[src/rtl/seq_adder_if.sv]
// rtl/seq_adder_if.sv - request/result bundle for the sequential adder
interface seq_adder_if #(
  parameter int WIDTH = 16
);
  logic             start;
  logic [WIDTH-1:0] a;
  logic [WIDTH-1:0] b;
  logic             cin;
  logic             busy;
  logic             done;
  logic [WIDTH-1:0] sum;
  logic             cout;
  logic             ovf;

  modport master (
    output start, a, b, cin,
    input  busy, done, sum, cout, ovf
  );

  modport slave (
    input  start, a, b, cin,
    output busy, done, sum, cout, ovf
  );
endinterface

[src/rtl/seq_adder.sv]
// rtl/seq_adder.sv - multi-cycle adder processing STEP bits per clock
module seq_adder #(
  parameter int WIDTH = 16,
  parameter int STEP  = 4
) (
  input  logic        clk,
  input  logic        rst_n,
  seq_adder_if.slave  bus
);
  localparam int N  = WIDTH / STEP;
  localparam int CW = (N > 1) ? $clog2(N) : 1;

  typedef enum logic [1:0] {IDLE, RUN, DONE} state_e;

  state_e           state_q, state_d;
  logic [CW-1:0]    cnt_q;
  logic [WIDTH-1:0] a_q, b_q, acc_q, acc_d, sum_q;
  logic             carry_q, cout_q, ovf_q;
  logic [STEP-1:0]  a_sl, b_sl;
  logic [STEP:0]    slice_res;
  logic             last_slice, msb_cin;

  always_comb begin
    a_sl  = '0;
    b_sl  = '0;
    acc_d = acc_q;
    for (int i = 0; i < N; i++) begin
      if (cnt_q == CW'(i)) begin
        a_sl = a_q[i*STEP +: STEP];
        b_sl = b_q[i*STEP +: STEP];
      end
    end
    slice_res = {1'b0, a_sl} + {1'b0, b_sl} + {{STEP{1'b0}}, carry_q};
    for (int i = 0; i < N; i++) begin
      if (cnt_q == CW'(i)) acc_d[i*STEP +: STEP] = slice_res[STEP-1:0];
    end
    last_slice = (cnt_q == CW'(N - 1));
    // carry into the MSB recovered from the MSB sum bit of the final slice
    msb_cin = slice_res[STEP-1] ^ a_sl[STEP-1] ^ b_sl[STEP-1];
  end

  always_comb begin
    state_d = state_q;
    unique case (state_q)
      IDLE:    if (bus.start) state_d = RUN;
      RUN:     if (last_slice) state_d = DONE;
      DONE:    state_d = IDLE;
      default: state_d = IDLE;
    endcase
  end

  always_ff @(posedge clk) begin
    if (!rst_n) begin
      state_q <= IDLE;
      cnt_q   <= '0;
      a_q     <= '0;
      b_q     <= '0;
      carry_q <= 1'b0;
      acc_q   <= '0;
      sum_q   <= '0;
      cout_q  <= 1'b0;
      ovf_q   <= 1'b0;
    end else begin
      state_q <= state_d;
      case (state_q)
        IDLE: begin
          if (bus.start) begin
            a_q     <= bus.a;
            b_q     <= bus.b;
            carry_q <= bus.cin;
            cnt_q   <= '0;
            acc_q   <= '0;
          end
        end
        RUN: begin
          acc_q   <= acc_d;
          carry_q <= slice_res[STEP];
          cnt_q   <= cnt_q + CW'(1);
          if (last_slice) begin
            sum_q  <= acc_d;
            cout_q <= slice_res[STEP];
            ovf_q  <= msb_cin ^ slice_res[STEP];
          end
        end
        default: ;
      endcase
    end
  end

  assign bus.busy = (state_q == RUN);
  assign bus.done = (state_q == DONE);
  assign bus.sum  = sum_q;
  assign bus.cout = cout_q;
  assign bus.ovf  = ovf_q;
endmodule

[src/flat_wrapper.sv]
// flat-port wrapper written by rule: the top's interface ports become plain ports
module seq_adder_flat 
#(
  parameter int WIDTH = 16,
  parameter int STEP  = 4
)
  (clk, rst_n, bus_start, bus_a, bus_b, bus_cin, bus_busy, bus_done, bus_sum, bus_cout, bus_ovf);
  seq_adder_if #(.WIDTH(WIDTH)) bus_i ();
  input  logic clk;
  input  logic rst_n;
  input wire logic [$bits(bus_i.start)-1:0] bus_start;
  input wire logic [$bits(bus_i.a)-1:0] bus_a;
  input wire logic [$bits(bus_i.b)-1:0] bus_b;
  input wire logic [$bits(bus_i.cin)-1:0] bus_cin;
  output wire logic [$bits(bus_i.busy)-1:0] bus_busy;
  output wire logic [$bits(bus_i.done)-1:0] bus_done;
  output wire logic [$bits(bus_i.sum)-1:0] bus_sum;
  output wire logic [$bits(bus_i.cout)-1:0] bus_cout;
  output wire logic [$bits(bus_i.ovf)-1:0] bus_ovf;
  assign bus_i.start = bus_start;
  assign bus_i.a = bus_a;
  assign bus_i.b = bus_b;
  assign bus_i.cin = bus_cin;
  assign bus_busy = bus_i.busy;
  assign bus_done = bus_i.done;
  assign bus_sum = bus_i.sum;
  assign bus_cout = bus_i.cout;
  assign bus_ovf = bus_i.ovf;
  seq_adder #(.WIDTH(WIDTH), .STEP(STEP)) u_core (.clk(clk), .rst_n(rst_n), .bus(bus_i));
endmodule
[config.mk]
export PLATFORM = ihp-sg13g2
export DESIGN_NAME = seq_adder_flat
export DESIGN_NICKNAME = d
export VERILOG_FILES = /design/src/rtl/seq_adder_if.sv /design/src/rtl/seq_adder.sv /design/src/flat_wrapper.sv
export SDC_FILE = /design/constraint.sdc
export NUM_CORES = 1
export LEC_CHECK = 0
export BUFFER_PORTS_ARGS = -buffer_cell sg13g2_buf_2
export CELL_PAD_IN_SITES_DETAIL_PLACEMENT = 1
export CELL_PAD_IN_SITES_GLOBAL_PLACEMENT = 2
export CORE_ASPECT_RATIO = 1.5
export CORE_MARGIN = 25
export CORE_UTILIZATION = 34
export CTS_CLUSTER_DIAMETER = 60
export DETAILED_ROUTE_END_ITERATION = 8
export GPL_TIMING_DRIVEN = 0
export PLACE_DENSITY_LB_ADDON = 0.1
export SLEW_MARGIN = 0
export SYNTH_ARGS = -nofsm -noshare
export SYNTH_HDL_FRONTEND = slang
export SYNTH_SLANG_ARGS = --single-unit
[constraint.sdc]
create_clock -name clk -period 1.2 [get_ports clk]
set_clock_uncertainty 0.05 [all_clocks]
set_input_delay 0.12 -clock clk [delete_from_list [all_inputs] [get_ports clk]]
set_output_delay 0.12 -clock clk [all_outputs]
set_load 0.01 [all_outputs]
==> out/results.tsv, run 1 <==
metric	value	unit
worst-path maximum fanout	7	
Initial Util	35.3	%
RSZ-0062 raised after global routing	yes	
diode count	0	
Max VDD drop	0.00973	V
switch share	17.2	%
cell area after synthesis	0.00605	mm²
Top FF cell, synth	dfrbpq_1	
Clock transition at path regs	0.03	ns
DRC	0	
top post-synthesis cells by area	dfrbpq_1 54%, nand2_1 9.4%, a21oi_1 8.4%	
Power Internal	5.48	mW
antenna-violating nets left	0	
vias in the first global route	3278	
fin crit period	1.44	ns
clock power share	43.0	%
hold path startpoint	bus_cin	
Worst Path Buf+Inv	2	
Setup Viol. Count Final	31	
worst-path cell chain	buf_16 > mux4_1 > nor2_2 > buf_1 > nor3_2 > o21ai_1 > a21oi_2 > o21ai_1	
Worst path max stage delay	0.30	ns
GRT Util Overall	6.24	%
critical path class	register to register	
cell with the largest stage delay on the worst path	mux4_1	
Die Width	159	µm
Root Driver	buf_8	
Sw Pwr	1.14	mW
final instance area	0.00945	mm²
post-DP HPWL	11700	µm
Worst slew margin	89.2	%
Ys Warns	1	
RePlAce Congestion	0.497	
endpoints failing hold	0	
Metal4 Use GR	0.120	%
GRT Metal3 Usage	8.37	%
dpl cells	500	
max-fanout violation count	1	
Core ar.	0.0171	mm²
CTS H-Tree Depth	4	
nets	627	
tap cells	0	
share of layout cells above drive strength 1	25.6	%
crit-path leading delay family	compound AO/OA/AOI/OAI gates	
via density per instance	5.15	
Cell Pwr Density	701	mW/mm²
CTS sink cnt	67	
fmax	696	MHz
Placement Setup Slack	-0.746	ns
initial antenna violation count	0	
Placement Rows	42	
number of CTS-inserted buffers	17	
Distinct cells, synth	26	
sequential area share after synthesis	54.3	%
GRT Metal2 Usage	17.7	%
outcome	finished, violations left	
max-cap check violation count	0	
non-filler cells, final	602	
failing checks	max-fanout violations, negative setup slack	
arrival time worst endpoint	1.55	ns
Least-Margin Pin Slew	0.272	ns
remaining global-route overflow	0	
top cell type by total area after synthesis	dfrbpq_1	
hold crit path type	input pin to register	
max-slew violations	0	
required time of the critical path	1.32	ns
Worst Setup End Kind	register	
Avg WL per Cell	25.5	µm
pin count of the biggest net entering global routing	17	
Startpoint Class	register	
Die Ht	213	µm
Leakage	505	nW
drt pass-1 iters	4	
Seq pwr share	47.6	%
clock insertion delay at the later pin of the skew report	0.30	ns
via count	3100	
area growth from synthesis to layout	56.2	%
Yosys reg bits	67	
Starting DRT DRC Count	142	
clk buf depth	2	
Routed WL	15300	µm
most frequent cell after synthesis	nand2_1	
CP Launch Point	u_core.cnt_q[0]	
Mapped Cells	356	
input/output buffers	55	
die footprint	0.0339	mm²
Gate power share	9.4	%
Setup TNS	-4.76	ns
first-pass GRT wire length	23000	µm
CTS tree	done	
I/O pins	56	
Reg-to-Reg Start	u_core.cnt_q[0]	
Avg Inst Size Synth	17.0	µm²
post-route worst setup slack	-0.237	ns
final worst path period share	120	%
synth cell count leaders	78 x nand2_1, 67 x dfrbpq_1, 56 x a21oi_1	
Most Frequent Cell on Critical Path	o21ai_1	
DP Area	0.00719	mm²
post-synth top area share	54.3	%
most used routing layer	Metal2	
-- flip-flops by register name, summed over array words and instances (netlist names) --
signal,cells
u_core.state_q,2
u_core.b_q,16
u_core.bus.ovf,1
u_core.bus.sum,16
u_core.cnt_q,2
u_core.carry_q,1
u_core.bus.cout,1
u_core.acc_q,12
u_core.a_q,16
-- worst paths after layout --
check / endpoint / slack (ns) / cells after the start
min: u_core.carry_q / 0.04 / 3
max: u_core.acc_q[11] / -0.24 / 8
max reg2reg: u_core.acc_q[11] / -0.24 / 8
min reg2reg: u_core.acc_q[1] / 0.23 / 2
-- repair_timing --
action                                  in CTS  in global routing
endpoints found under the hold margin       33                  0
endpoints found under the setup margin      68                 65
gates resized for setup                     55                 50
pin swaps                                   22                 21
gates cloned                                 0                  0
setup buffers                               35                 14
hold buffers                                33                  0
-- placed cells by master, fill, tap and decap left out, types with 15 or more instances in the layout --
cell type | synthesis | routed
buf_1 | 23 | 50
nand2_2 | 0 | 15
dfrbpq_1 | 67 | 64
inv_1 | 4 | 17
buf_16 | 1 | 20
a21oi_1 | 56 | 47
o21ai_1 | 52 | 52
buf_8 | 0 | 20
buf_2 | 4 | 68
tiehi | 1 | 67
dlygate4sd3_1 | 0 | 33
nand2_1 | 78 | 63
-- kinds of logic (layout without fill, tap and decap cells) --
logic type,after synthesis,after routing,synth area share (%)
compound gates,117,117,18.1
xor+xnor,7,7,1.68
buf+inv,32,212,4.47
flops,67,67,54.3
mux,10,10,5.64
other cells,1,67,0.120
simple gates,122,122,15.8
-- tightest hold or removal path, stage by stage --
cell and delay [ns]:
buf_2 0.06, a22oi_1 0.10, a21oi_1 0.08
-- final cells by class --
| cell class | count | area (µm²) |
|---|---|---|
| Inverter | 4 | 21.8 |
| Fill cell | 1128 | 7700 |
| Buffer | 21 | 259 |
| Multi-Input combinational cell | 256 | 2620 |
| Clock buffer | 17 | 749 |
| Tie cell | 67 | 486 |
| Clock inverter | 13 | 70.8 |
| Timing Repair Buffer | 157 | 1950 |
| Sequential cell | 67 | 3290 |
-- stage by stage --
stage	hold slack (ns)	util [%]	total power, mW
4_1_cts	0.0369	53.2	6.61
2_1_floorplan	0.149	-	3.42
3_5_place_dp	0.228	42.0	3.57
5_1_grt	0.0206	55.1	6.83
3_3_place_gp	0.222	41.0	3.55
6_report	0.0395	55.1	6.62
-- per-layer routing --
| metal | up-vias | routed length [µm] | part of all wire, % |
|---|---|---|---|
| Metal1 | 1698 | - | - |
| Metal2 | 1382 | 9410 | 61 |
| Metal3 | 20 | 5820 | 38 |
| Metal4 | 0 | 100 | 0.65 |
| Metal5 | - | 0 | 0 |
-- power by group through the flow --
stage               combinational, mW  clock (mW)  sequential, mW
floorplan                       0.259           0            3.16
global placement                0.373           0            3.17
detailed placement              0.400           0            3.17
CTS                             0.556        2.91            3.15
global route                    0.673        3.00            3.16
finish                          0.621        2.85            3.15
Note: power is estimated with default switching activity, not from simulation.
==> run 2: changes to the inputs <==
- ABC_CLOCK_PERIOD_IN_PS: default -> 1200
- CELL_PAD_IN_SITES_DETAIL_PLACEMENT: 1 -> 0
- RECOVER_POWER: default -> 100
==> run 2 against run 1 <==
Against the previous run: combinational power is 9.0% lower; fmax is 2.4% higher; utilization is 1.3 points lower; sequential cell count stayed put; wire length is 6.1% lower; sequential power hardly changed; clock power hardly changed; clock-buffer cell count is 2 higher; highest routed layer is now Metal5; setup slack better by 0.033 ns; the flow still finishes with violations (max-fanout violations, negative setup slack); non-clock buffer count is 3 lower; via count is 0.19% higher; largest cell class unchanged; cell count is 0.17% lower.
==> out/results.tsv, run 2 (synthesized netlist as in run 1, its figures left out) <==
metric	value	unit	change
Routed WL	14400	µm	-6.1%
most frequent cells in the layout	70 x buf_1, 70 x nand2_1, 67 x tiehi		
RSZ-0062 raised after global routing	yes		
Max VDD drop	0.0147	V	+51%
dpl cells	500		unchanged
Initial Util	35.3	%	unchanged
r2r setup slk	-0.20	ns	+0.03 ns
Least-Margin Pin Slew	0.197	ns	-0.0742 ns
pin count of the biggest net entering global routing	17		unchanged
max-slew violations	0		unchanged
input/output buffers	55		unchanged
Starting DRT DRC Count	107		-25%
required time of the critical path	1.32	ns	about the same
failing checks	max-fanout violations, negative setup slack		
Cell Pwr Density	715	mW/mm²	+2.0%
via count	3106		+0.19%
max-fanout violation count	1		unchanged
clock insertion delay at the later pin of the skew report	0.30	ns	about the same
post-route worst setup slack	-0.203	ns	+0.0332 ns
diode count	0		unchanged
first-pass GRT wire length	21800	µm	-5.3%
GRT Util Overall	5.92	%	-0.32 points
remaining global-route overflow	0		unchanged
Root Driver	buf_8		
tap cells	0		unchanged
worst-path maximum fanout	7		unchanged
post-DP HPWL	11100	µm	-5.2%
fmax	713	MHz	+2.4%
via density per instance	5.17		+0.36%
outcome	finished, violations left		
CTS H-Tree Depth	4		unchanged
share of layout cells above drive strength 1	20.6	%	-4.9 points
arrival time worst endpoint	1.52	ns	-0.03 ns
Avg WL per Cell	24.0	µm	-6.0%
nets	624		-0.48%
Setup Viol. Count Final	41		+32%
clk buf depth	2		unchanged
antenna-violating nets left	0		unchanged
final worst path period share	117	%	-2.8 points
Setup TNS	-3.92	ns	+0.835 ns
Layout Utilization	53.8	%	-1.3 points
CTS sink cnt	67		unchanged
CTS tree	done		
Leakage	558	nW	+10%
Worst path max stage delay	0.27	ns	-0.03 ns
I/O pins	56		unchanged
non-filler cells, final	601		-0.17%
Die Width	159	µm	unchanged
fin crit period	1.40	ns	-0.0332 ns
Clock transition at path regs	0.03	ns	about the same
hold crit path type	input pin to register		
die footprint	0.0339	mm²	unchanged
DRC	0		unchanged
Placement Rows	42		unchanged
worst-path cell chain	buf_16 > mux4_1 > a21oi_2 > buf_1 > nor3_2 > nor2_2 > xnor2_1 > buf_8 > o21ai_1		
drt pass-1 iters	4		unchanged
Worst slew margin	92.1	%	+3.0 points
vias in the first global route	3251		-0.82%
critical path class	register to register		
initial antenna violation count	0		unchanged
RePlAce Congestion	0.497		unchanged
Die Ht	213	µm	unchanged
area growth from synthesis to layout	52.4	%	
Core ar.	0.0171	mm²	unchanged
endpoints failing hold	0		unchanged
max-cap check violation count	0		unchanged
Worst Setup End Kind	register		
Startpoint Class	register		
cell with the largest stage delay on the worst path	mux4_1		
number of CTS-inserted buffers	17		unchanged
[run 2: per-stage QoR]
step / cell area, µm² / power, mW / worst slack, ns / hold WS (ns)
after CTS: 9090 / 6.62 / -0.268 / 0.0476
after detailed placement: 7190 / 3.57 / -0.712 / 0.227
final: 9220 / 6.59 / -0.203 / 0.0645
after global placement: 7030 / 3.55 / -0.251 / 0.222
after global routing: 9220 / 6.80 / -0.307 / 0.0815
after floorplan: 6530 / 3.42 / -0.0492 / 0.149
[run 2: final timing paths]
kind	start	to	depth (start not counted)
worst max-delay path	u_core.cnt_q[0]	u_core.acc_q[6]	9
worst min-delay path	bus_cin	u_core.carry_q	3
worst max register to register	u_core.cnt_q[0]	u_core.acc_q[6]	9
worst min register to register	u_core.acc_q[10]	u_core.acc_q[10]	2
[run 2: metal layers]
layer | GRT usage, % | vias up | routed length, µm
Metal1 | - | 1699 | -
Metal2 | 16.5 | 1366 | 8650
Metal3 | 8.23 | 37 | 5590
Metal4 | 0.0401 | 4 | 132
Metal5 | 0 | - | 27
[run 2: report_power, final]
part           switching, mW  total (mW)  internal, mW
logic                  0.266       0.565         0.299
clock network          0.834        2.88          2.04
registers             0.0290        3.15          3.12
total                   1.13        6.59          5.46
[run 2: critical path, delay by kind of cell (launching register included)]
kind | cells | cell delay [ns]
buf+inv | 3 | 0.28
mux | 1 | 0.27
flops | 1 | 0.20
compound gates | 2 | 0.17
simple gates | 2 | 0.17
xor+xnor | 1 | 0.12
[run 2: layout make-up]
type | count | area (µm²)
plain buffers | 23 | 254
clock buffers | 19 | 764
clock inverters | 13 | 70.8
fillers | 1001 | 7930
inverters | 4 | 21.8
multi-input cells | 256 | 2590
flip-flops and latches | 67 | 3290
tie cells | 67 | 486
repair buffers | 152 | 1750
[run 2: what timing repair did]
action	in CTS	in global routing
hold buffers	33	0
resized for setup	53	38
hold endpoints to repair	33	0
setup buffers	32	12
endpoints found under the setup margin	68	65
pin swaps	21	18
